## config.mk

```make
export PLATFORM = asap7
export DESIGN_NAME = sort_n_seq
export DESIGN_NICKNAME = d
export VERILOG_FILES = /design/src/rtl/sort_n_seq.sv
export SDC_FILE = /design/constraint.sdc
export NUM_CORES = 1
export LEC_CHECK = 0
export BUFFER_PORTS_ARGS = -buffer_cell BUFx2_ASAP7_75t_R
export CORE_ASPECT_RATIO = 2
export CORE_MARGIN = 1
export CORE_UTILIZATION = 40
export CORNER = BC
export CTS_BUF_LIST = BUFx8_ASAP7_75t_R
export CTS_CLUSTER_DIAMETER = 40
export DETAILED_ROUTE_END_ITERATION = 7
export PLACE_DENSITY = 0.66
export SLEW_MARGIN = 20
export SYNTH_ARGS = -nofsm -noshare
export SYNTH_HDL_FRONTEND = slang
export SYNTH_SLANG_ARGS = --single-unit
export TNS_END_PERCENT = 30
```

## constraint.sdc

```tcl
# times in ps, capacitances in fF
create_clock -name clk -period 230 [get_ports clk]
set_input_delay 46 -clock clk [delete_from_list [all_inputs] [get_ports clk]]
set_output_delay 46 -clock clk [all_outputs]
set_load 1 [all_outputs]
```

## src/rtl/sort_n_seq.sv

```systemverilog
// Purpose : sequential odd-even transposition sorter for N unsigned W-bit elements, asc/desc per job.
// Latency : load edge t0, one pass per edge t0+1..t0+N, out_valid from edge t0+N (fewer with early exit).
// Backpres: result held in DONE until out_ready; in_ready only in IDLE, no input queueing.
// Optional: define SORT_EARLY_EXIT_EN to leave SORT after two consecutive swap-free passes.
module sort_n_seq #(
  parameter int N = 4,
  parameter int W = 4
) (
  input  logic           clk,
  input  logic           rst,
  input  logic           in_valid,
  output logic           in_ready,
  input  logic [N*W-1:0] in_data,
  input  logic           desc,
  output logic           out_valid,
  input  logic           out_ready,
  output logic [N*W-1:0] out_data,
  output logic           busy
);

  localparam int CNT_W = $clog2(N + 1);
  localparam logic [CNT_W-1:0] LAST_PASS = CNT_W'(N - 1);

  typedef enum logic [1:0] {
    S_IDLE = 2'd0,
    S_SORT = 2'd1,
    S_DONE = 2'd2
  } state_t;

  state_t           r_state;
  state_t           w_state_nxt;
  logic [W-1:0]     r_e     [N];
  logic [W-1:0]     w_e_nxt [N];
  logic [CNT_W-1:0] r_pass;
  logic             r_desc;
  logic             w_load;
  logic             w_last_pass;
  logic             w_exit;
`ifdef SORT_EARLY_EXIT_EN
  logic             w_any_swap;
  logic             r_prev_clean;
`endif

  assign w_load      = in_valid && (r_state == S_IDLE);
  assign w_last_pass = (r_pass == LAST_PASS);

`ifdef SORT_EARLY_EXIT_EN
  // An even and an odd pass that both swap nothing prove the array is ordered.
  assign w_exit = w_last_pass || (!w_any_swap && r_prev_clean);
`else
  assign w_exit = w_last_pass;
`endif

  // One transposition pass: even passes pair (0,1),(2,3)..., odd passes (1,2),(3,4)...
  always_comb begin
    w_e_nxt = r_e;
`ifdef SORT_EARLY_EXIT_EN
    w_any_swap = 1'b0;
`endif
    for (int i = 0; i < N - 1; i++) begin
      if (i[0] == r_pass[0]) begin
        // Strict compares keep equal elements in place, so the sort is stable.
        if (r_desc ? (r_e[i] < r_e[i+1]) : (r_e[i] > r_e[i+1])) begin
          w_e_nxt[i]   = r_e[i+1];
          w_e_nxt[i+1] = r_e[i];
`ifdef SORT_EARLY_EXIT_EN
          w_any_swap = 1'b1;
`endif
        end
      end
    end
  end

  // State register.
  always_ff @(posedge clk or posedge rst) begin
    if (rst) begin
      r_state <= S_IDLE;
    end else begin
      r_state <= w_state_nxt;
    end
  end

  // Next-state decode; reset abandons any job in flight.
  always_comb begin
    w_state_nxt = r_state;
    case (r_state)
      S_IDLE: if (w_load) w_state_nxt = S_SORT;
      S_SORT: if (w_exit) w_state_nxt = S_DONE;
      S_DONE: if (out_ready) w_state_nxt = S_IDLE;
      default: w_state_nxt = S_IDLE;
    endcase
  end

  // Element registers, pass counter and latched direction.
  always_ff @(posedge clk or posedge rst) begin
    if (rst) begin
      for (int i = 0; i < N; i++) begin
        r_e[i] <= '0;
      end
      r_pass <= '0;
      r_desc <= 1'b0;
    end else if (w_load) begin
      for (int i = 0; i < N; i++) begin
        r_e[i] <= in_data[W*i +: W];
      end
      r_pass <= '0;
      r_desc <= desc;
    end else if (r_state == S_SORT) begin
      r_e <= w_e_nxt;
      // Hold at the last pass index so the counter never wraps inside a job.
      if (!w_last_pass) begin
        r_pass <= r_pass + 1'b1;
      end
    end
  end

`ifdef SORT_EARLY_EXIT_EN
  // Remember whether the previous pass of this job was swap-free.
  always_ff @(posedge clk or posedge rst) begin
    if (rst) begin
      r_prev_clean <= 1'b0;
    end else if (w_load) begin
      r_prev_clean <= 1'b0;
    end else if (r_state == S_SORT) begin
      r_prev_clean <= !w_any_swap;
    end
  end
`endif

  // Pack element registers onto the output bus; meaningful only with out_valid.
  always_comb begin
    out_data = '0;
    for (int i = 0; i < N; i++) begin
      out_data[W*i +: W] = r_e[i];
    end
  end

  assign in_ready  = (r_state == S_IDLE) && !rst;
  assign out_valid = (r_state == S_DONE);
  assign busy      = (r_state != S_IDLE);

endmodule

```

## asap7_excerpts/config.mk

```make
# From asap7/config.mk (excerpt)
# The design's config.mk overrides what is set with ?=.
export DONT_USE_CELLS          = *x1p*_ASAP7* *xp*_ASAP7*
export DONT_USE_CELLS          += SDF* ICG*
export PLACE_DENSITY ?= 0.60
export MIN_ROUTING_LAYER       ?= M2
export MIN_CLK_ROUTING_LAYER   ?= M4
export MAX_ROUTING_LAYER       ?= M7
```

## asap7_excerpts/tech.lef

```lef
# From asap7/lef/asap7_tech_1x_201209.lef (excerpt)
LAYER M1
  TYPE ROUTING ;
  DIRECTION VERTICAL ;
  PITCH 0.036 ;
  WIDTH 0.018 ;
END M1
LAYER M2
  TYPE ROUTING ;
  DIRECTION HORIZONTAL ;
  WIDTH 0.018 ;
  PITCH 0.045 0.036 ;
END M2
LAYER M3
  TYPE ROUTING ;
  DIRECTION VERTICAL ;
  PITCH 0.036 ;
  WIDTH 0.018 ;
END M3
LAYER M4
  TYPE ROUTING ;
  DIRECTION HORIZONTAL ;
  PITCH 0.048 ;
  WIDTH 0.024 ;
END M4
LAYER M5
  TYPE ROUTING ;
  DIRECTION VERTICAL ;
  PITCH 0.048 ;
  WIDTH 0.024 ;
END M5
LAYER M6
  TYPE ROUTING ;
  DIRECTION HORIZONTAL ;
  PITCH 0.064 ;
  WIDTH 0.032 ;
END M6
LAYER M7
  TYPE ROUTING ;
  DIRECTION VERTICAL ;
  PITCH 0.064 ;
  WIDTH 0.032 ;
  TYPE ROUTING ;
  DIRECTION VERTICAL ;
END M7
# From asap7/lef/asap7sc7p5t_28_R_1x_220121a.lef (excerpt)
SITE asap7sc7p5t
  CLASS CORE ;
  SIZE 0.054 BY 0.270 ;
END asap7sc7p5t
```

## asap7_excerpts/setRC.tcl

```tcl
# From asap7/setRC.tcl (excerpt)
# Resistance in kohm and capacitance in fF, per um of wire. Final timing uses extracted values instead.
set_layer_rc -layer M2 -resistance 4.62311E-02 -capacitance 1.84542E-01
set_layer_rc -layer M3 -resistance 3.63251E-02 -capacitance 1.53955E-01
set_layer_rc -layer M4 -resistance 2.03083E-02 -capacitance 1.89434E-01
set_layer_rc -layer M5 -resistance 1.93005E-02 -capacitance 1.71593E-01
set_layer_rc -layer M6 -resistance 1.18619E-02 -capacitance 1.76146E-01
set_layer_rc -layer M7 -resistance 1.25311E-02 -capacitance 1.47030E-01
set_wire_rc -signal -resistance 3.23151E-02 -capacitance 1.73323E-01
set_wire_rc -clock -resistance 5.13971E-02 -capacitance 1.44549E-01
```

## asap7_excerpts/cells.lib

```liberty
/* An excerpt, not the whole library; the values are those that the flow read. It holds, for a
   selection of cell families, the type with the most total area after synthesis of the first run.
   Some cells of the worst setup path after synthesis of the first run are included. Delay tables
   are given for some arcs of that path. Of an arc's conditions, only those that set its delay on
   the path are kept. Units and nominal conditions, the same in each file, are given once.
   Everything else is left out. */
/* asap7/lib/NLDM/asap7sc7p5t_AO_RVT_FF_nldm_211120.lib.gz */
library (asap7sc7p5t_AO_RVT_FF_nldm_211120) {
  delay_model : table_lookup;
  capacitive_load_unit (1,ff);
  leakage_power_unit : "1pW";
  time_unit : "1ps";
  voltage_unit : "1V";
  nom_temperature : 0;
  nom_voltage : 0.77;
  operating_conditions (PVT_0P77V_0C) {
    process : 1;
    temperature : 0;
    voltage : 0.77;
  }
  lu_table_template (delay_template_7x7_x1) {
    variable_1 : input_net_transition;
    variable_2 : total_output_net_capacitance;
  }
  cell (AO21x1_ASAP7_75t_R) {
    area : 0.08748;
    leakage_power () {
      value : 82.0151;
    }
    pin (Y) {
      direction : output;
      function : "(A1 * A2) + (B)";
      max_capacitance : 46.08;
    }
    pin (A1) {
      direction : input;
      capacitance : 0.620008;
      rise_capacitance : 0.620008;
      fall_capacitance : 0.611597;
    }
    pin (A2) {
      direction : input;
      capacitance : 0.634173;
      rise_capacitance : 0.634173;
      fall_capacitance : 0.634001;
    }
    pin (B) {
      direction : input;
      capacitance : 0.634463;
      rise_capacitance : 0.626818;
      fall_capacitance : 0.634463;
    }
  }
  cell (AOI221x1_ASAP7_75t_R) {
    area : 0.20412;
    pin (Y) {
      direction : output;
      function : "(!A1 * !B1 * !C) + (!A1 * !B2 * !C) + (!A2 * !B1 * !C) + (!A2 * !B2 * !C)";
      max_capacitance : 46.08;
      timing () {
        related_pin : "B2";
        timing_sense : negative_unate;
        timing_type : combinational;
        when : "(A1 * !A2 * B1 * !C)";
        cell_fall (delay_template_7x7_x1) {
          index_1 ("5, 10, 20, 40, 80, 160, 320");
          index_2 ("0.72, 1.44, 2.88, 5.76, 11.52, 23.04, 46.08");
          values ( \
            "10.1377, 13.1597, 19.0259, 30.5606, 53.5401, 99.431, 191.184", \
            "11.0335, 14.0732, 19.9878, 31.5429, 54.5359, 100.444, 192.205", \
            "12.6798, 15.9375, 21.9005, 33.4932, 56.5512, 102.478, 194.225", \
            "15.3189, 18.9991, 25.5331, 37.5434, 60.5905, 106.461, 198.13", \
            "19.2715, 23.6714, 31.2558, 44.7553, 68.7862, 114.741, 206.372", \
            "24.8044, 30.3121, 39.6636, 55.7389, 82.885, 130.779, 222.431", \
            "32.4471, 39.3486, 51.4056, 71.581, 104.364, 158.661, 255.282" \
          );
        }
      }
    }
    pin (A1) {
      direction : input;
      capacitance : 0.975663;
      rise_capacitance : 0.958602;
      fall_capacitance : 0.975663;
    }
    pin (A2) {
      direction : input;
      capacitance : 0.929709;
      rise_capacitance : 0.919729;
      fall_capacitance : 0.929709;
    }
    pin (B1) {
      direction : input;
      capacitance : 0.978058;
      rise_capacitance : 0.962469;
      fall_capacitance : 0.978058;
    }
    pin (B2) {
      direction : input;
      capacitance : 0.937198;
      rise_capacitance : 0.927948;
      fall_capacitance : 0.937198;
    }
    pin (C) {
      direction : input;
      capacitance : 0.953341;
      rise_capacitance : 0.953341;
      fall_capacitance : 0.952166;
    }
  }
}
/* asap7/lib/NLDM/asap7sc7p5t_INVBUF_RVT_FF_nldm_220122.lib.gz */
library (asap7sc7p5t_INVBUF_RVT_FF_nldm_211120) {
  lu_table_template (delay_template_7x7_x1) {
    variable_1 : input_net_transition;
    variable_2 : total_output_net_capacitance;
  }
  cell (INVx4_ASAP7_75t_R) {
    area : 0.08748;
    pin (Y) {
      direction : output;
      function : "!A";
      max_capacitance : 184.32;
      timing () {
        related_pin : "A";
        timing_sense : negative_unate;
        timing_type : combinational;
        cell_rise (delay_template_7x7_x1) {
          index_1 ("5, 10, 20, 40, 80, 160, 320");
          index_2 ("2.88, 5.76, 11.52, 23.04, 46.08, 92.16, 184.32");
          values ( \
            "4.96715, 6.92982, 10.8259, 18.5034, 33.8293, 64.4853, 125.813", \
            "6.37304, 8.66203, 12.5825, 20.2706, 35.6585, 66.3182, 127.541", \
            "8.36715, 11.3592, 15.9754, 23.7326, 39.1023, 69.7476, 131.038", \
            "11.0882, 15.041, 21.2557, 30.6438, 46.227, 76.6859, 138.175", \
            "14.8616, 20.26, 28.5078, 41.0482, 59.808, 90.3756, 151.454", \
            "20.4777, 27.5281, 38.6794, 55.2706, 80.6182, 118.057, 180.04", \
            "28.8855, 38.342, 52.9133, 75.3849, 109.397, 159.118, 234.231" \
          );
        }
      }
    }
    pin (A) {
      direction : input;
      capacitance : 2.5933;
      rise_capacitance : 2.5933;
      fall_capacitance : 2.58961;
    }
  }
}
/* asap7/lib/NLDM/asap7sc7p5t_OA_RVT_FF_nldm_211120.lib.gz */
library (asap7sc7p5t_OA_RVT_FF_nldm_211120) {
  cell (OA211x2_ASAP7_75t_R) {
    area : 0.11664;
    leakage_power () {
      value : 109.87;
    }
    pin (Y) {
      direction : output;
      function : "(A1 * B * C) + (A2 * B * C)";
      max_capacitance : 92.16;
    }
    pin (A1) {
      direction : input;
      capacitance : 0.541166;
      rise_capacitance : 0.536639;
      fall_capacitance : 0.541166;
    }
    pin (A2) {
      direction : input;
      capacitance : 0.570419;
      rise_capacitance : 0.570067;
      fall_capacitance : 0.570419;
    }
    pin (B) {
      direction : input;
      capacitance : 0.437017;
      rise_capacitance : 0.437017;
      fall_capacitance : 0.430291;
    }
    pin (C) {
      direction : input;
      capacitance : 0.447261;
      rise_capacitance : 0.447261;
      fall_capacitance : 0.439142;
    }
  }
}
/* asap7/lib/NLDM/asap7sc7p5t_SIMPLE_RVT_FF_nldm_211120.lib.gz */
library (asap7sc7p5t_SIMPLE_RVT_FF_nldm_250407) {
  lu_table_template (delay_template_7x7) {
    variable_1 : input_net_transition;
    variable_2 : total_output_net_capacitance;
  }
  cell (AND3x4_ASAP7_75t_R) {
    area : 0.20412;
    pin (Y) {
      direction : output;
      function : "(A * B * C)";
      max_capacitance : 184.32;
      timing () {
        related_pin : "C";
        timing_sense : positive_unate;
        timing_type : combinational;
        cell_rise (delay_template_7x7) {
          index_1 ("5, 10, 20, 40, 80, 160, 320");
          index_2 ("2.88, 5.76, 11.52, 23.04, 46.08, 92.16, 184.32");
          values ( \
            "20.7938, 23.747, 28.6448, 37.1384, 52.9145, 83.7348, 145.114", \
            "21.6579, 24.6117, 29.5085, 37.9945, 53.7743, 84.599, 145.985", \
            "23.0752, 26.0258, 30.9204, 39.426, 55.1939, 86.0249, 147.426", \
            "25.0937, 28.104, 33.0699, 41.6414, 57.4585, 88.2791, 149.665", \
            "27.8364, 30.9165, 35.9627, 44.6283, 60.585, 91.4947, 152.884", \
            "31.0597, 34.289, 39.4911, 48.3417, 64.3566, 95.3247, 156.835", \
            "33.1514, 36.7311, 42.3276, 51.5006, 67.7579, 98.8182, 160.343" \
          );
        }
      }
    }
    pin (A) {
      direction : input;
      capacitance : 1.08526;
      rise_capacitance : 1.08323;
      fall_capacitance : 1.08526;
    }
    pin (B) {
      direction : input;
      capacitance : 1.04071;
      rise_capacitance : 1.04071;
      fall_capacitance : 1.00843;
    }
    pin (C) {
      direction : input;
      capacitance : 1.07619;
      rise_capacitance : 1.07619;
      fall_capacitance : 1.0428;
    }
  }
  cell (NAND2x1_ASAP7_75t_R) {
    area : 0.08748;
    cell_leakage_power : 73.0228;
    leakage_power () {
      value : 73.0228;
    }
    pin (Y) {
      direction : output;
      function : "(!A) + (!B)";
      max_capacitance : 46.08;
    }
    pin (A) {
      direction : input;
      capacitance : 1.07898;
      rise_capacitance : 1.07898;
      fall_capacitance : 1.04531;
    }
    pin (B) {
      direction : input;
      capacitance : 1.08055;
      rise_capacitance : 1.07894;
      fall_capacitance : 1.08055;
    }
  }
  cell (OR3x1_ASAP7_75t_R) {
    area : 0.08748;
    cell_leakage_power : 72.8067;
    leakage_power () {
      value : 72.8067;
    }
    pin (Y) {
      direction : output;
      function : "(A) + (B) + (C)";
      max_capacitance : 46.08;
    }
    pin (A) {
      direction : input;
      capacitance : 0.653695;
      rise_capacitance : 0.653695;
      fall_capacitance : 0.652467;
    }
    pin (B) {
      direction : input;
      capacitance : 0.613187;
      rise_capacitance : 0.60146;
      fall_capacitance : 0.613187;
    }
    pin (C) {
      direction : input;
      capacitance : 0.646268;
      rise_capacitance : 0.633163;
      fall_capacitance : 0.646268;
    }
  }
}
/* asap7/lib/NLDM/asap7sc7p5t_SEQ_RVT_FF_nldm_220123.lib */
library (asap7sc7p5t_SEQ_RVT_FF_nldm_220123) {
  cell (DFFASRHQNx1_ASAP7_75t_R) {
    area : 0.37908;
    leakage_power () {
      value : 190.671;
    }
    pin (QN) {
      direction : output;
      function : "IQN";
      max_capacitance : 46.08;
    }
    pin (CLK) {
      direction : input;
      capacitance : 0.503152;
      rise_capacitance : 0.503152;
      fall_capacitance : 0.502958;
    }
    pin (D) {
      direction : input;
      capacitance : 0.623429;
      rise_capacitance : 0.623429;
      fall_capacitance : 0.620511;
    }
    pin (RESETN) {
      direction : input;
      capacitance : 0.802909;
      rise_capacitance : 0.802909;
      fall_capacitance : 0.800303;
    }
    pin (SETN) {
      direction : input;
      capacitance : 1.16446;
      rise_capacitance : 1.16211;
      fall_capacitance : 1.16446;
    }
    ff (IQN,IQNN) {
      clear : "!SETN";
      clocked_on : "CLK";
      next_state : "!D";
      preset : "!RESETN";
    }
  }
}
```

# The excerpt's cells in the synthesized netlist of the first run
[synth_cells_by_type]
columns = ["cell", "n", "total_area_um2"]
rows = [
  ["DFFASRHQNx1", 22, 8.340],
  ["OA211x2", 16, 1.866],
  ["NAND2x1", 16, 1.400],
  ["AO21x1", 15, 1.312],
  ["OR3x1", 13, 1.137],
  ["AOI221x1", 2, 0.408],
  ["AND3x4", 1, 0.204],
  ["INVx4", 1, 0.087],
  ["types not in the excerpt (34)", 134, 14.420],
  ["all cells", 220, 29.175],
]

# Cell delays on the worst setup path before layout of the first run
# OpenSTA, ideal clock, no wires.
[synth_launch]
kind = "reg2reg"
launch_clock_arrival_ps = 0.0
[synth_arcs]
columns = ["cell", "arc", "edge_in_out", "input_transition_ps", "output_load_fF", "cell_delay_ps", "out_arrival_ps"]
rows = [
  ["DFFASRHQNx1", "CLK->QN", "rise->fall", 0.0, 5.73, 54.8, 54.8],
  ["INVx4", "A->Y", "fall->rise", 40.3, 4.91, 13.9, 68.7],
  ["AO211x2", "A1->Y", "rise->rise", 16.9, 1.71, 24.5, 93.2],
  ["AND3x4", "C->Y", "rise->rise", 10.4, 2.16, 21.0, 114.2],
  ["AOI221x1", "B2->Y", "rise->fall", 9.4, 7.98, 40.3, 154.4],
  ["NAND2x1", "B->Y", "fall->rise", 82.5, 2.28, 27.8, 182.3],
  ["OA211x2", "A2->Y", "rise->rise", 32.4, 0.63, 23.9, 206.2],
  ["AO21x2", "B->Y", "rise->rise", 8.1, 0.62, 11.5, 217.7],
]
[synth_capture]
arrival_ps = 217.7
required_time_ps = 215.3
slack_ps = -2.3

==> flow_summary.ini, run 1 <==
[die]
die_y_um = 14.1
start_util_pct = 41.0
dieArea_um2 = 113
placementRows = 44
io_pins = 40
core_area_um2 = 71.2
die_w_um = 8.04

[worst_setup_path]
r2r_end = out_data[7]
path_class = flip-flop to flip-flop
path_cells = BUFx6f -> BUFx3 -> AO222x2 -> AO32x1 -> AO221x1 -> OA21x2 -> OR3x1 -> OAI21x1
critPathMaxStageDelay_ps = 50
ff2ff_path_depth = 8
cp-start-kind = flip-flop
cp.required_ps = 253
critPathTopFamily = compound AO/OA/AOI/OAI gates
worstSetupEndpointType = flip-flop
cp_data_arrival_time_ps = 249
crit_fanout = 5
rr_startpoint = out_data[6]
crit_buf_inv = 2
crit_path_top_delay_cell = DFFASRHQNx1
reg2reg_slack_ps = 4

[detailed_routing]
drtIter0Drc = 81
wl_per_cell_um = 1.89
finalWirelength_um = 721
drc = 0
vias = 2343
ant_nets = 0
dr.pass1.iters = 3
avgViaCountPerCell = 6.13

[cts]
ctsHoldBuffers = 0
numCtsBuffers = 3
clock_path_buffers = 2
clk_latency_ps = 36
clk_pin_slew_ps = 14
clockRootBuffer = BUFx8
cts_sinks = 22
cts_tree = done
htreeDepth = 1

[timing]
worst_pin_slew_ps = 145
final_max_slew_viol_count = 0
skew_ps = 1.92
finalHoldViolCount = 0
rsz0062_at_grt = yes
worst_slack_ps = 4.40
fmax_ghz = 4.43
fin_crit_sh_pct = 98.1
min_period_ps = 226
max_slew_margin_pct = 54.6
setup_violations = 0

[finish]
layout-drive-gt1-share_pct = 46.3
finish.instance_area_um2 = 37.6
diodes = 0
synthToLayoutAreaGrowth_pct = 28.7
nets = 316

[grt]
grt_start_max_net_pins = 29
grt_usage_pct = 8.24
grt_pass1_vias = 2298
grt_first_pass_wirelength_um = 1140
grt_overflow = 0

[placement]
place_congestion = 0.554
dp_hpwl_um = 588
dpl_cell_area_um2 = 36.4
io_buffer_count = 39
pre_cts_ws_ps = 4.80

[run_status]
status = complete, no violations

[worst_hold_path]
min_from = in_data[12]
min_path_type = input pin to flip-flop
hold_end = out_data[12]
worstHoldPathCells = 2

[synth]
synthDominantCellAreaShare_pct = 28.6
ys_seq_elements = 22
syn_inst = 220
yosysUniqueCellTypes = 42
yosysMostFrequentCell = DFFASRHQNx1
synthTopCellsByCount = 22 x DFFASRHQNx1, 18 x INVx1, 16 x NAND2x1, 16 x OA211x2, 15 x AO21x1
syn_area_um2 = 29.2
syn_avg_cell_area_um2 = 0.133
seq_area_frac_synth_pct = 28.6
ys_warn_count = 1
synth_top_area_cell = DFFASRHQNx1
ys.flop_type = DFFASRHQNx1
synthArstFlopShare_pct = 100
synth_area_leaders = DFFASRHQNx1 29%, OA211x2 6.4%, NAND2x1 4.8%

[flow_run]
drv_cap = 0
==> repair_timing <==
| action | in CTS | in global routing |
|---|---|---|
| gates resized for setup | 0 | 4 |
| endpoints found under the setup margin | 0 | 16 |
| endpoints found under the hold margin | 0 | 0 |
| setup buffers | 0 | 2 |
==> stage by stage <==
| stage | cells | hold slack (ps) | setup TNS [ps] | utilization, % |
|---|---|---|---|---|
| CTS | 380 | 24.8 | 0 | 52.0 |
| detailed placement | 376 | 48.7 | 0 | 51.1 |
| global placement | 376 | 48.4 | 0 | 51.1 |
| floorplan | 241 | 42.6 | -9.35 | - |
| global route | 382 | 24.8 | -0.281 | 52.7 |
| finish | 382 | 25.5 | 0 | 52.7 |
==> cell usage in the layout, fill, tap and decap left out, types with 2 or more instances in the layout <==
master and n:
BUFx6f 7, XNOR2x2 3, BUFx8 4, OAI22x1 4, AND4x1 2, XNOR2x1 2
INVx3 2, AO21x2 4, AOI211x1 4, AOI22x1 2, AO22x1 8, OA21x2 8
OR2x2 8, INVx2 5, AOI21x1 9, AO21x1 15, AO211x2 3, BUFx2 39
BUFx3 18, INVx1 18, DFFASRHQNx1 22, XOR2x2 4, NOR2x1 8, AND3x1 2
OR3x1 13, NAND2x1 16, TIEHIx1 22, AOI221x1 2, AND2x2 4, OAI21x1 6
OA211x2 16
==> how the worst max path moves through the flow <==
stage          slack, ps  cells past startpoint           end         start
5_1_grt             -0.3                      7   out_data[1]   out_data[7]
2_1_floorplan         -2                      7  out_data[12]  out_data[15]
3_5_place_dp           5                      7   out_data[1]   out_data[7]
4_1_cts                3                      7   out_data[1]   out_data[7]
3_3_place_gp           4                      7   out_data[5]   out_data[4]
6_report               4                      8   out_data[7]   out_data[6]
==> flip-flops by register name, indices dropped and copies added, names as in the netlist <==
name,count
out_data,16
r_pass,3
r_state,2
r_desc,1
==> area by class of cell <==
class	count	area [um2]
Clock buffer	4	0.700
Sequential cell	22	8.34
Fill cell	420	33.7
Tie cell	22	0.962
Timing Repair Buffer	64	5.44
Tap cell	88	2.57
Multi-Input combinational cell	155	18.1
Inverter	27	1.46
==> metal layers <==
layer | global-route usage [%] | vias to the layer above | wire length, um
M7 | 0 | - | 0
M6 | 0 | 0 | 0
M5 | 3.35 | 0 | 27
M4 | 1.08 | 21 | 40
M3 | 20.2 | 123 | 423
M2 | 14.9 | 1296 | 230
M1 | - | 903 | -
==> logic make-up after synthesis <==
family / Yosys count / share of synthesized area (%)
buf+inv: 42 / 9.95
compound gates: 88 / 38.0
xor+xnor: 9 / 5.05
simple gates: 58 / 18.3
flops: 22 / 28.6
other cells: 1 / 0.150
Power of run 1 is left out: the tool's default activity adds up to more than one toggle a clock period on the data nets, which glitch-free logic cannot reach.
==> run 2: changes to the inputs <==
- CORE_UTILIZATION: 40 -> 35
- PLACE_DENSITY: 0.66 -> 0.6
==> run 2 against run 1 <==
Effect of this change:
- global-route usage is 0.56 points lower
- fmax is 0.33% lower
- non-clock buffer count stayed put
- die area up 11%
- via count increased by 1.4%
- sequential cell count did not move
- register-to-register slack about the same
- critical path type unchanged
- largest cell class unchanged
==> flow_summary.ini, run 2 (same netlist as run 1, synthesis figures left out) <==
[cts]
clk_latency_ps = 35
clk_pin_slew_ps = 13
ctsHoldBuffers = 0
clock_path_buffers = 2
cts_sinks = 22
htreeDepth = 1
cts_tree = done
clockRootBuffer = BUFx8
numCtsBuffers = 3

[worst_hold_path]
min_path_type = input pin to flip-flop

[finish]
nets = 316
most-common-layout-cells = 39 x BUFx2, 22 x DFFASRHQNx1, 22 x TIEHIx1
synthToLayoutAreaGrowth_pct = 28.7
layout-drive-gt1-share_pct = 46.3
layout.cells.most_common = BUFx2
fillers = 480
fin_cells = 388
final_util_pct = 46.1
largest_register_ffs = 16
diodes = 0
finish.instance_area_um2 = 37.6

[placement]
place_congestion = 0.580
io_buffer_count = 39
dpl_cell_area_um2 = 36.3
dp.cells = 381
dp_hpwl_um = 592

[worst_setup_path]
cp_data_arrival_time_ps = 247
cp-start-kind = flip-flop
path_cells = BUFx3 -> AO222x2 -> AO32x1 -> AO221x1 -> OA21x2 -> OR3x1 -> OAI21x1
crit_fanout = 5
critPathMaxStageDelay_ps = 52
cp.required_ps = 251
crit_buf_inv = 1
worstSetupEndpointType = flip-flop
path_class = flip-flop to flip-flop
critPathTopFamily = compound AO/OA/AOI/OAI gates
crit_path_top_delay_cell = DFFASRHQNx1

[detailed_routing]
finalWirelength_um = 740
wl_m2_um = 235
drtIter0Drc = 40
dr.pass1.iters = 3
top_layer_used = M5
vias = 2376
ant_nets = 0
route.m4.wl_um = 43
dr_wl_m3_um = 426
wl_per_cell_um = 1.91
avgViaCountPerCell = 6.12
drc = 0

[timing]
worst_pin_slew_ps = 141
skew_ps = 1.36
tns_ps = 0
rsz0062_at_grt = no
finalHoldViolCount = 0
max_slew_margin_pct = 55.9
setup_violations = 0
final_max_slew_viol_count = 0
min_period_ps = 226
fin_crit_sh_pct = 98.4
fmax_ghz = 4.42

[grt]
grt_usage_pct = 7.68
grt_start_max_net_pins = 29
grt_first_pass_wirelength_um = 1160
grt_pass1_vias = 2330
grt_overflow = 0

[die]
dieArea_um2 = 126
io_pins = 40
core_area_um2 = 81.5
placementRows = 47
die_y_um = 14.9
start_util_pct = 35.8
die_w_um = 8.46

[flow_run]
drv_cap = 0

[run_status]
status = complete, no violations
[run 2: cell count changes in the layout (fill, tap and decap cells not counted)]
cell    previous run  this run
BUFx3             18        21
BUFx6f             7         4
[run 2: metal layers]
layer	vias to the layer above	global-route usage, %
M5	0	3.81
M3	112	17.8
M1	904	-
M6	0	0
M7	-	0
M2	1337	13.9
M4	23	1.26
[run 2: timing repair]
item / 4_1_cts / 5_1_grt
gates resized for setup: 0 / 4
endpoints found under the setup margin: 0 / 10
setup buffers: 0 / 3
[run 2: area by class of cell]
cell class,count,area (um2),share of cell area [%]
clock buffers,4,0.700,1.86
inverters,27,1.46,3.88
multi-input cells,155,18.1,48.2
flip-flops and latches,22,8.34,22.2
well taps,94,2.74,7.30
tie cells,22,0.962,2.56
repair buffers,64,5.26,14.0
[run 2: final timing paths]
| check | start | to | slack (ps) | cells after the start |
|---|---|---|---|---|
| setup / recovery | out_data[4] | out_data[6] | 4 | 7 |
| hold / removal | in_data[13] | out_data[13] | 26 | 2 |
| setup reg to reg | out_data[4] | out_data[6] | 4 | 7 |
| hold reg to reg | out_data[0] | out_data[0] | 49 | 1 |
| max in group asynchronous | rst | out_data[0] | 162 | 2 |
| min in group asynchronous | rst | out_data[13] | 48 | 2 |
[run 2: through the flow]
| stage | hold slack, ps | setup WS [ps] |
|---|---|---|
| CTS | 25.1 | 3.50 |
| global placement | 49.4 | 5.08 |
| finish | 25.9 | 3.65 |
| detailed placement | 48.7 | 5.92 |
| global route | 23.8 | 0.524 |
| floorplan | 42.6 | -2.34 |
Power of run 2 is left out for the same reason.
==> run 3: changes to the inputs <==
- GPL_TIMING_DRIVEN: default -> 0
- RECOVER_POWER: default -> 100
==> run 3 against run 2 <==
Effect of this change:
- the flow now finishes with violations (negative setup slack)
- first-iteration DRC count increased by 43%
- cell count did not move
- utilization rose by 0.072 points
- sequential cell count is the same
- routed wire length down 1.1%
- setup slack worse by 8.5 ps
- sequential share of layout area barely moved
- critical endpoint is now out_data[12]
==> flow_summary.ini, run 3 (same netlist as run 1, synthesis figures left out) <==
[detailed_routing]
ant_nets = 0
wl_m2_um = 229
drc = 0
drtIter0Drc = 57
wl_per_cell_um = 1.89
avgViaCountPerCell = 6.08
route.m4.wl_um = 57
dr.pass1.iters = 4
finalWirelength_um = 732
dr_wl_m3_um = 410
vias = 2358

[finish]
layout-drive-gt1-share_pct = 45.6
synthToLayoutAreaGrowth_pct = 28.9
fillers = 495
most-common-layout-cells = 47 x BUFx2, 22 x DFFASRHQNx1, 22 x TIEHIx1
largest_register_ffs = 16
layout.cells.most_common = BUFx2
nets = 316
diodes = 0
multi_input_area_um2 = 18.0
layout.area.seq_um2 = 8.34

[timing]
worst_slack_ps = -4.81
min_period_ps = 235
rsz0062_at_grt = yes
fmax_ghz = 4.26
worst_pin_slew_ps = 143
max_slew_margin_pct = 55.3
final_max_slew_viol_count = 0
fin_crit_sh_pct = 102
skew_ps = 1.55
finalHoldViolCount = 0
hold_ws_ps = 26.0
setup_violations = 12

[worst_setup_path]
worstSetupEndpointType = flip-flop
cp_data_arrival_time_ps = 266
cp.required_ps = 261
path_class = flip-flop to flip-flop
cp-start-kind = flip-flop
crit_fanout = 6

[die]
core_area_um2 = 81.5
io_pins = 40
placementRows = 47
dieArea_um2 = 126
die_w_um = 8.46
die_y_um = 14.9
start_util_pct = 35.8

[cts]
clockRootBuffer = BUFx8
htreeDepth = 1
numCtsBuffers = 3
cts_sinks = 22
cts_tree = done
clock_path_buffers = 2
clk_pin_slew_ps = 13
clk_latency_ps = 35

[grt]
grt_first_pass_wirelength_um = 1120
grt_pass1_vias = 2226
grt_usage_pct = 7.31
grt_overflow = 0
grt_start_max_net_pins = 23

[worst_hold_path]
min_path_type = input pin to flip-flop

[run_status]
status = complete, but fails checks
violations = negative setup slack

[placement]
io_buffer_count = 39
place_congestion = 0.582
dp_hpwl_um = 562

[flow_run]
drv_cap = 0
## run 3: cell count changes in the layout (fill, tap and decap cells not counted), moves of 2 or more
| cell | before | now |
|---|---|---|
| BUFx2 | 39 | 47 |
| BUFx3 | 21 | 8 |
| BUFx6f | 4 | 9 |
| INVx1 | 18 | 21 |
| INVx2 | 5 | 3 |
## run 3: final timing paths
kind	slack, ps	startpoint	cells past startpoint	endpoint
setup / recovery	-5	out_data[8]	8	out_data[12]
hold / removal	26	out_ready	3	r_state[1]
setup reg to reg	-5	out_data[8]	8	out_data[12]
hold reg to reg	47	out_data[1]	1	out_data[1]
max in group asynchronous	161	rst	2	out_data[5]
min in group asynchronous	48	rst	2	r_desc
## run 3: what timing repair did
item                       in CTS  in global routing
setup endpoints to repair      14                 16
setup buffers                   2                  8
pin swaps                       5                  7
hold buffers                    0                  0
resized for setup               2                  4
## run 3: routing by layer
layer	share of wire, %	vias to the layer above	global-route usage, %
M3	56	112	16.8
M2	31	1319	13.3
M1	-	905	-
M5	4.6	0	3.35
M6	0	0	0
M4	7.8	22	1.53
M7	0	-	0
## run 3: area by class of cell
class	count	share of cell area [%]
Tap cell	94	7.29
Clock buffer	4	1.86
Sequential cell	22	22.2
Multi-Input combinational cell	155	47.9
Buffer	15	4.15
Inverter	27	3.72
Tie cell	22	2.56
Timing Repair Buffer	49	10.3
## run 3: per-stage QoR
step	utilization [%]	worst slack [ps]	setup TNS, ps	std cells	cell area (um2)
2_1_floorplan	-	-2.34	-9.35	241	30.1
3_3_place_gp	43.8	-19.8	-107	374	35.7
3_5_place_dp	43.8	-21.0	-121	374	35.7
4_1_cts	45.1	-4.01	-11.8	380	36.7
5_1_grt	46.1	-9.11	-81.5	388	37.6
6_report	46.1	-4.81	-37.6	388	37.6
## run 3: worst max-delay path, cell delays in order, from the launching register on
cell and delay [ps]:
DFFASRHQNx1 60, OA211x2 41, AOI211x1 19, AOI221x1 21, BUFx6f 19, BUFx6f 13
AO21x1 13, OA211x2 25, AO21x2 18
Power of run 3 is left out for the same reason.
